`src/rtl/alu_seq.sv`:
```
// alu_seq: handshaked ALU with registered flags and an iterative shift-add
// multiplier. Accepts one operation in IDLE. Logic and add/sub results appear
// one cycle later. A multiply takes WIDTH iterations. The result is held in
// DONE until the consumer takes it.
module alu_seq #(
  parameter int WIDTH = 32,
  parameter int CNT_W = $clog2(WIDTH) + 1
) (
  input  logic             clk,
  input  logic             rst,
  input  logic             in_valid,
  output logic             in_ready,
  input  logic [WIDTH-1:0] A,
  input  logic [WIDTH-1:0] B,
  input  logic [2:0]       ALUControl,
  output logic             out_valid,
  input  logic             out_ready,
  output logic [WIDTH-1:0] Result,
  output logic             Carry,
  output logic             OverFlow,
  output logic             Zero,
  output logic             Negative,
  output logic             busy
);

  typedef enum logic [1:0] {IDLE, MUL, DONE} state_t;

  localparam logic [2:0]       OP_ADD  = 3'b000;
  localparam logic [2:0]       OP_SUB  = 3'b001;
  localparam logic [2:0]       OP_AND  = 3'b010;
  localparam logic [2:0]       OP_OR   = 3'b011;
  localparam logic [2:0]       OP_NAND = 3'b100;
  localparam logic [2:0]       OP_XOR  = 3'b101;
  localparam logic [2:0]       OP_NOR  = 3'b110;
  localparam logic [2:0]       OP_MUL  = 3'b111;
  localparam logic [CNT_W-1:0] LAST_IT = CNT_W'(WIDTH - 1);

  state_t           state_q;
  logic [WIDTH-1:0] result_q;
  logic             carry_q, ovf_q, zero_q, neg_q;
  logic [WIDTH-1:0] mcand_q, mplier_q, acc_q;
  logic [CNT_W-1:0] cnt_q;

  logic [WIDTH:0]   sum_d;
  logic [WIDTH-1:0] b_eff_d;
  logic [WIDTH-1:0] alu_res_d;
  logic             alu_carry_d, alu_ovf_d;
  logic [WIDTH-1:0] acc_d;

  // Single-cycle ALU on the presented operands and the next multiply partial sum.
  always_comb begin
    // NOTE: every output of this block gets a default first, so no path leaves
    // a value unassigned and no latch is inferred.
    alu_res_d   = '0;
    alu_carry_d = 1'b0;
    alu_ovf_d   = 1'b0;
    b_eff_d     = ALUControl[0] ? ~B : B;
    sum_d       = {1'b0, A} + {1'b0, b_eff_d} + {{WIDTH{1'b0}}, ALUControl[0]};
    unique case (ALUControl)
      OP_ADD, OP_SUB: begin
        alu_res_d   = sum_d[WIDTH-1:0];
        alu_carry_d = sum_d[WIDTH];
        alu_ovf_d   = (sum_d[WIDTH-1] ^ A[WIDTH-1]) &
                      ~(ALUControl[0] ^ B[WIDTH-1] ^ A[WIDTH-1]);
      end
      OP_AND:  alu_res_d = A & B;
      OP_OR:   alu_res_d = A | B;
      OP_XOR:  alu_res_d = A ^ B;
      OP_NAND: alu_res_d = ~(A & B);
      OP_NOR:  alu_res_d = ~(A | B);
      OP_MUL:  alu_res_d = '0;
      default: alu_res_d = '0;
    endcase
    acc_d = mplier_q[0] ? (acc_q + mcand_q) : acc_q;
  end

  // Control FSM with the registered result, flags and multiplier datapath.
  always_ff @(posedge clk) begin
    // NOTE: sequential state uses non-blocking assignments so every register
    // samples the pre-edge values regardless of statement order.
    if (!rst) begin
      // NOTE: the multiplier working registers are not reset; they are always
      // loaded on a multiply accept before they are read.
      state_q  <= IDLE;
      result_q <= '0;
      carry_q  <= 1'b0;
      ovf_q    <= 1'b0;
      zero_q   <= 1'b0;
      neg_q    <= 1'b0;
    end else begin
      unique case (state_q)
        IDLE: begin
          if (in_valid) begin
            if (ALUControl == OP_MUL) begin
              mcand_q  <= A;
              mplier_q <= B;
              acc_q    <= '0;
              cnt_q    <= '0;
              state_q  <= MUL;
            end else begin
              result_q <= alu_res_d;
              carry_q  <= alu_carry_d;
              ovf_q    <= alu_ovf_d;
              zero_q   <= (alu_res_d == '0);
              neg_q    <= alu_res_d[WIDTH-1];
              state_q  <= DONE;
            end
          end
        end
        MUL: begin
          acc_q    <= acc_d;
          mcand_q  <= mcand_q << 1;
          mplier_q <= mplier_q >> 1;
          cnt_q    <= cnt_q + CNT_W'(1);
          // Fixed latency: always run all WIDTH iterations.
          if (cnt_q == LAST_IT) begin
            result_q <= acc_d;
            carry_q  <= 1'b0;
            ovf_q    <= 1'b0;
            zero_q   <= (acc_d == '0);
            neg_q    <= acc_d[WIDTH-1];
            state_q  <= DONE;
          end
        end
        DONE: begin
          if (out_ready) state_q <= IDLE;
        end
        default: state_q <= IDLE;
      endcase
    end
  end

  assign in_ready  = (state_q == IDLE);
  assign busy      = (state_q == MUL);
  assign out_valid = (state_q == DONE);
  assign Result    = result_q;
  assign Carry     = carry_q;
  assign OverFlow  = ovf_q;
  assign Zero      = zero_q;
  assign Negative  = neg_q;

endmodule

```
`config.mk`:
```
export PLATFORM = ihp-sg13g2
export DESIGN_NAME = alu_seq
export DESIGN_NICKNAME = d
export VERILOG_FILES = /design/src/rtl/alu_seq.sv
export SDC_FILE = /design/constraint.sdc
export NUM_CORES = 1
export LEC_CHECK = 0
export ABC_AREA = 1
export BUFFER_PORTS_ARGS = -buffer_cell sg13g2_buf_2
export CELL_PAD_IN_SITES_DETAIL_PLACEMENT = 1
export CELL_PAD_IN_SITES_GLOBAL_PLACEMENT = 2
export CORE_MARGIN = 24
export CORE_UTILIZATION = 40
export CTS_BUF_LIST = sg13g2_buf_16
export CTS_CLUSTER_SIZE = 4
export DETAILED_ROUTE_END_ITERATION = 7
export HOLD_SLACK_MARGIN = 0.03
export PLACE_DENSITY_LB_ADDON = 0.1
export RECOVER_POWER = 100
export SLEW_MARGIN = 20
export SYNTH_ARGS = -nofsm -noshare
export SYNTH_HDL_FRONTEND = slang
export SYNTH_SLANG_ARGS = --single-unit
```
`constraint.sdc`:
```
create_clock -name clk -period 5.15 [get_ports clk]
set_clock_uncertainty 0.2 [all_clocks]
set_input_delay 0.2575 -clock clk [delete_from_list [all_inputs] [get_ports clk]]
set_output_delay 0.2575 -clock clk [all_outputs]
set_load 0.01 [all_outputs]
```
==> out/metrics.yaml, run 1 <==
fillCellCount: 4010
r2r-start: "mcand_q[1]$_DFFE_PP_"
areaGrowthSynthToFinish_pct: 19.0
tightest_slew_ns: 0.545
tritoncts: "built"
fmax_ghz: 0.255
p_leak_uw: 1.59
cp-start-kind: "primary input"
routed_wirelength_um: 55200
numCtsBuffers: 49
crit_slowest_cell: "buf_1"
metal3_usage: 0.170
status: "complete, but fails checks"
grtUsagemetal4: 0
ios: 110
path_max_fanout: 8
groute.usage.overall: 0.0931
cpMostUsedCell: "nand3_1"
drive_above_1_share: 0.0783
post-synth-top-count-cell: "nand2_1"
clk_latency_ns: 0.29
r2r_cells: 41
first_iter_violations: 455
synthTopCellsByCount: "413 x nand2_1, 253 x nor2_1, 205 x inv_1"
reg2reg_slack_ns: 1.26
power_density_nw_per_um2: 198
grt.busiest_layer: "Metal2"
r2r-end: "Zero$_SDFFE_PN0P_"
start_util: 0.408
yosys_register_bits: 139
dp_hpwl_um: 45700
antenna_found_initial: 0
nNetsFinal: 2247
wl_per_cell_um: 25.3
clk_pin_slew_ns: 0.02
fp.dieW_um: 279
crit_type: "in2reg"
viasPerCell: 5.44
max_stage_delay_ns: 0.26
num_rows: 60
final_util: 0.486
peakVddDrop_mv: 7.07
drtAntennaViolNets: 0
syn_avg_cell_area_sq_um: 11.6
drtPass1Iterations: 4
worst_setup_path_end_kind: "flip-flop"
yosysWarnings: 1
clk_root_buffer_cell: "buf_16"
core_sq_um: 52500
worstPathArrival_ns: 3.89
yosysTopAreaCellShare: 0.318
io_buffers: 109
hold_path.class: "in2reg"
metal2_usage: 0.205
vias: 11895
setup_viol: 0
drc: 0
endpoint: "Zero$_SDFFE_PN0P_"
synthTopCellsByArea: "dfrbpq_1 32%, nand2_1 14%, nor2_1 8.6%, a21oi_1 7.7%, o21ai_1 7.4%"
timing.final.ws_setup_ns: 1.23
die_h_um: 279
grt_pass1_vias: 12726
place.gp.congestion: 0.492
post_cts_resized: 0
worst_hold_slack_ns: 0.0499
fanout_violations: 1
syn_area_sq_um: 21400
drv_cap: 0
synthCells: 1851
clkSinkCount: 139
cts_max_level: 5
tns_ns: 0
hold_viol: 0
min_period_ns: 3.92
ys_seq_area_frac: 0.318
cp.required_ns: 5.12
clk_path_buf_depth: 3
grt_max_degree: 17
timing.critical_path.from: "ALUControl[0]"
post-route-period-util: 0.761
rsz0062_at_grt: "false"
relSlewSlack: 0.783
nWellTaps: 0
ctsHoldBuffers: 21
post_cts.repair.setup_buffers: 0
n_antenna_cell: 0
preCtsSetupSlack_ns: 1.08
grt-ovfl-total: 0
synth_area_leader_cell: "dfrbpq_1"
ys_types: 36
grt_pass1_wl_um: 84700
ys.flop_type: "dfrbpq_1"
drv_slew: 0
violations: "fanout limit"
die_area_sq_um: 78100
-- flip-flops by register name, summed over array words and instances, names as in the netlist --
| signal | cells |
|---|---|
| mcand_q | 32 |
| Zero | 1 |
| mplier_q | 32 |
| state_q | 2 |
| Result | 32 |
| cnt_q | 6 |
| OverFlow | 1 |
| Carry | 1 |
| acc_q | 32 |
-- report_power, final --
group          switching (uW)  total [uW]  internal (uW)
clock                     524        1910           1380
sequential                131        2000           1870
combinational             727        1150            421
total                    1380        5060           3670
-- worst min-delay path by stage --
stage	from	end	depth (start not counted)
2_1_floorplan	cnt_q[3]$_SDFFCE_PN0P_	cnt_q[3]$_SDFFCE_PN0P_	2
3_3_place_gp	mplier_q[10]$_DFFE_PP_	mplier_q[10]$_DFFE_PP_	2
3_5_place_dp	cnt_q[3]$_SDFFCE_PN0P_	cnt_q[3]$_SDFFCE_PN0P_	2
4_1_cts	B[13]	mplier_q[13]$_DFFE_PP_	3
5_1_grt	B[13]	mplier_q[13]$_DFFE_PP_	3
6_report	B[13]	mplier_q[13]$_DFFE_PP_	3
-- critical path: cells and delay by family --
kind	cells	cell delay (ns)
buffers and inverters	6	1.07
and+or+nand+nor	28	2.31
xor gates and xnor gates	2	0.24
-- metal layers --
metal,part of all wire,routed length [um]
Metal3,0.50,27600
Metal5,0.00020,11
Metal2,0.49,27000
Metal4,0.012,656
-- through the flow --
stage | instance area [sq um] | instances | total power [uW]
2_1_floorplan | 22400 | 1989 | 2860
3_3_place_gp | 23000 | 2104 | 3120
3_5_place_dp | 23000 | 2104 | 3160
4_1_cts | 25700 | 2185 | 5100
5_1_grt | 25500 | 2185 | 5330
6_report | 25500 | 2185 | 5060
-- kinds of logic (layout without fill, tap and decap cells) --
logic type | Yosys count | count (layout) | share of synthesized area
AND/OR/NAND/NOR | 944 | 944 | 0.353
AO/OA/AOI/OAI | 393 | 393 | 0.175
buffers and inverters | 313 | 509 | 0.110
flip-flops | 139 | 139 | 0.318
XOR/XNOR | 45 | 45 | 0.0305
multiplexers | 16 | 16 | 0.0136
other | 1 | 139 | 0.000339
-- layout by cell type (no fill, tap or decap), types with 21 or more instances in the layout --
cell,count
nand2_2,35
a221oi_1,29
xor2_1,36
dlygate4sd3_1,21
nor2_1,254
nand3_1,72
nand2b_1,60
o21ai_1,175
buf_2,69
a21oi_1,185
inv_1,217
buf_1,151
buf_16,49
nand2_1,430
nor2b_1,47
dfrbpq_1,139
tiehi,139
-- final cells by class --
class                           instances  area, sq um  area share
Timing Repair Buffer                  241         2060      0.0810
Inverter                              208         1150      0.0451
Sequential cell                       139         6810       0.267
Tie cell                              139         1010      0.0396
Clock buffer                           49         2220      0.0872
Multi-Input combinational cell       1398        12200       0.478
Clock inverter                         11         59.9     0.00235
Power figures use the tool's default switching activity.
==> inputs of run 2 (changes only) <==
--- a/config.mk
+++ b/config.mk
@@ -5,12 +5,12 @@
 export SDC_FILE = /design/constraint.sdc
 export NUM_CORES = 1
 export LEC_CHECK = 0
-export ABC_AREA = 1
+export ABC_AREA = 0
 export BUFFER_PORTS_ARGS = -buffer_cell sg13g2_buf_2
 export CELL_PAD_IN_SITES_DETAIL_PLACEMENT = 1
 export CELL_PAD_IN_SITES_GLOBAL_PLACEMENT = 2
 export CORE_MARGIN = 24
-export CORE_UTILIZATION = 40
+export CORE_UTILIZATION = 38
 export CTS_BUF_LIST = sg13g2_buf_16
 export CTS_CLUSTER_SIZE = 4
 export DETAILED_ROUTE_END_ITERATION = 7
==> constraint.sdc (replaced) <==
create_clock -name clk -period 3.8 [get_ports clk]
set_clock_uncertainty 0.2 [all_clocks]
set_input_delay 0.19 -clock clk [delete_from_list [all_inputs] [get_ports clk]]
set_output_delay 0.19 -clock clk [all_outputs]
set_load 0.01 [all_outputs]
==> run 2 against run 1 <==
  * The run still ends with fanout limit unresolved
  * Combinational power grew 37%
  * Synthesized cell count rose by 56%
  * Area after synthesis rose by 51%
  * Final area rose by 39%
  * Largest power group is now the clock network
==> out/metrics.yaml, run 2 <==
status: "complete, but fails checks"  # unchanged
violations: "fanout limit"  # unchanged
clkSinkCount: 139  # unchanged
synth_area_leader_cell: "dfrbpq_1"  # unchanged
preCtsSetupSlack_ns: 0.128  # was 1.08 ns
viasPerCell: 6.54  # was 5.44
wl_per_cell_um: 31.4  # was 25.3 um
routed_wirelength_um: 98600  # was 55200 um
yosysTopAreaCellShare: 0.211  # was 0.318
clkPwrFrac: 0.387  # was 0.378
path_max_fanout: 8  # unchanged
timing.critical_path.from: "A[1]"  # was ALUControl[0]
dp_hpwl_um: 81600  # was 45700 um
clk_path_buf_depth: 3  # unchanged
layout_commonest_cell: "nand2_1"  # unchanged
grt_pass1_vias: 21399  # was 12726
rsz0062_at_grt: "false"  # unchanged
wl_metal3_um: 46900  # was 27600 um
relSlewSlack: 0.809  # was 0.783
hold_path.startpoint: "B[30]"  # was B[13]
grt_max_degree: 17  # unchanged
wl_metal4_um: 2780  # was 656 um
tightest_slew_ns: 0.478  # was 0.545 ns
place.gp.congestion: 0.504  # was 0.492
nNetsFinal: 3204  # was 2247
antenna_found_initial: 0  # unchanged
num_rows: 76  # was 60
cp.required_ns: 3.77  # was 5.12 ns
metal2Wirelength_um: 49000  # was 27000 um
core_sq_um: 83700  # was 52500 sq um
hold_path.class: "in2reg"  # unchanged
first_iter_violations: 1359  # was 455
die_area_sq_um: 115000  # was 78100 sq um
drtAntennaViolNets: 0  # unchanged
hold_depth: 5  # was 3
min_period_ns: 3.56
clk_root_buffer_cell: "buf_16"  # unchanged
stdcell_area_sq_um: 35500  # was 25500 sq um
reg2reg_slack_ns: 0.34  # was 1.26 ns
tns_ns: 0  # unchanged
r2r_cells: 15  # was 41
ys_seq_area_frac: 0.211  # was 0.318
switching_share: 0.281  # was 0.273
ios: 110  # unchanged
fmax_ghz: 0.281
synthCells: 2895  # was 1851
syn_area_sq_um: 32300  # was 21400 sq um
worst_setup_path_end_kind: "flip-flop"  # unchanged
drive_above_1_share: 0.0512  # was 0.0783
min_to: "Zero$_SDFFE_PN0P_"  # was mplier_q[13]$_DFFE_PP_
start_util: 0.386  # was 0.408
io_buffers: 109  # unchanged
synthTopCellsByArea: "dfrbpq_1 21%, o21ai_1 8.2%, nand2_1 8.2%, nor2_1 7.9%, a21oi_1 7.4%"  # was dfrbpq_1 32%, nand2_1 14%, nor2_1 8.6%, a21oi_1 7.7%, o21ai_1 7.4%
clk_latency_ns: 0.30  # was 0.29 ns
clk_pin_slew_ns: 0.02  # about the same
top_layer_used: "Metal5"  # unchanged
synthTopCellsByCount: "364 x nand2_1, 350 x nor2_1, 293 x o21ai_1"  # was 413 x nand2_1, 253 x nor2_1, 205 x inv_1
fp.dieW_um: 339  # was 279 um
crit_type: "in2reg"  # unchanged
post-route-period-util: 0.937
numCtsBuffers: 49  # unchanged
drv_cap: 0  # unchanged
power_density_nw_per_um2: 185  # was 198 nW/um^2
areaGrowthSynthToFinish_pct: 9.92  # was 19.0%
peakVddDrop_mv: 3.15  # was 7.07 mV
drtPass1Iterations: 5  # was 4
drc: 0  # unchanged
nWellTaps: 0  # unchanged
seqPwrFrac: 0.374  # was 0.395
r2r-end: "Zero$_SDFFE_PN0P_"  # unchanged
timing.final.ws_setup_ns: 0.238  # was 1.23 ns
fillCellCount: 6546  # was 4010
yosysWarnings: 1  # unchanged
die_h_um: 339  # was 279 um
p_leak_uw: 2.84  # was 1.59 uW
syn_avg_cell_area_sq_um: 11.2  # was 11.6 sq um
vias: 20544  # was 11895
groute.usage.overall: 0.110  # was 0.0931
tritoncts: "built"  # unchanged
hold_viol: 0  # unchanged
power_frac_comb: 0.239  # was 0.227
ys_types: 39  # was 36
intPower_uw: 4720  # was 3670 uW
place_area_sq_um: 33100  # was 23000 sq um
drv_slew: 0  # unchanged
grt-ovfl-total: 0  # unchanged
final_cell_mix: "364 x nand2_1, 351 x nor2_1, 327 x buf_1"  # was 430 x nand2_1, 254 x nor2_1, 217 x inv_1
post-synth-top-count-cell: "nand2_1"  # unchanged
yosys_register_bits: 139  # unchanged
cp-start-kind: "primary input"  # unchanged
setup_viol: 0  # unchanged
worstPathArrival_ns: 3.53  # was 3.89 ns
grt_pass1_wl_um: 151000  # was 84700 um
fanout_violations: 1  # unchanged
power.switching_uw: 1840  # was 1380 uW
n_antenna_cell: 0  # unchanged
ys.flop_type: "dfrbpq_1"  # unchanged
cts_max_level: 5  # unchanged
r2r-start: "cnt_q[0]$_SDFFCE_PN0P_"  # was mcand_q[1]$_DFFE_PP_
run 2: changes by cell type in the layout (fill, tap and decap cells not counted), sizes merged, moves of 88 or more:
cell   previous run  this run
a21oi           186       274
a22oi             0        89
buf             269       460
inv             219        98
nand2           465       365
nor2            257       356
o21ai           175       293
run 2: power groups by stage:
| stage | registers [uW] | clock network, uW | logic, uW |
|---|---|---|---|
| 2_1_floorplan | 2350 | 0 | 1220 |
| 3_3_place_gp | 2460 | 0 | 1520 |
| 3_5_place_dp | 2470 | 0 | 1550 |
| 4_1_cts | 2460 | 2560 | 1570 |
| 5_1_grt | 2480 | 2630 | 1750 |
| 6_report | 2450 | 2540 | 1570 |
run 2: routing by layer:
layer   vias to the layer above  global-route usage
Metal1                    10378                   -
Metal2                     9719               0.255
Metal3                      445               0.187
Metal4                        2             0.00281
Metal5                        -                   0
run 2: how the worst max path moves through the flow:
stage,to,slack [ns],cells past startpoint
4_1_cts,Zero$_SDFFE_PN0P_,0.23,18
2_1_floorplan,Zero$_SDFFE_PN0P_,0.99,22
6_report,Zero$_SDFFE_PN0P_,0.24,18
3_5_place_dp,Zero$_SDFFE_PN0P_,0.13,18
3_3_place_gp,Zero$_SDFFE_PN0P_,0.20,18
5_1_grt,Zero$_SDFFE_PN0P_,0.04,19
run 2: worst max-delay path, stage by stage:
cell	delay, ns
dlygate4sd3_1	0.36
buf_1	0.15
a21oi_1	0.13
nand2b_1	0.16
nand3_1	0.20
a221oi_1	0.23
o21ai_1	0.15
buf_1	0.15
a21o_1	0.18
a22oi_1	0.25
nor3_2	0.11
a221oi_1	0.24
a22oi_1	0.24
nor3_2	0.14
a21oi_1	0.07
nor4_2	0.30
nand4_1	0.17
o21ai_1	0.10
run 2: through the flow:
stage	hold slack (ns)	std cells	total power (uW)	util
global placement	0.0734	3072	3980	0.396
CTS	0.0325	3140	6580	0.425
floorplan	0.0623	3033	3570	-
global route	0.0496	3142	6860	0.424
finish	0.0582	3142	6560	0.424
detailed placement	0.0807	3072	4020	0.396
run 2: logic make-up (layout without fill, tap and decap cells):
group | Yosys count | after routing | synth area share
xor+xnor | 85 | 85 | 0.0382
simple gates | 1428 | 1428 | 0.382
other cells | 1 | 139 | 0.000225
flops | 139 | 139 | 0.211
buf+inv | 457 | 566 | 0.120
compound gates | 765 | 765 | 0.237
mux | 20 | 20 | 0.0119
run 2: area by class of cell:
class	count	area [sq um]	share of cell area
multi-input combinational	2298	21600	0.609
sequential	139	6810	0.192
timing repair buffer	419	3290	0.0929
clock buffer	49	2220	0.0626
tie	139	1010	0.0284
inverter	87	477	0.0134
clock inverter	11	59.9	0.00169
run 2: what timing repair did:
item,in CTS,in global routing
endpoints found under the hold margin,13,0
setup buffers,0,2
endpoints found under the setup margin,0,1
gates resized for setup,0,2
hold buffers,8,0
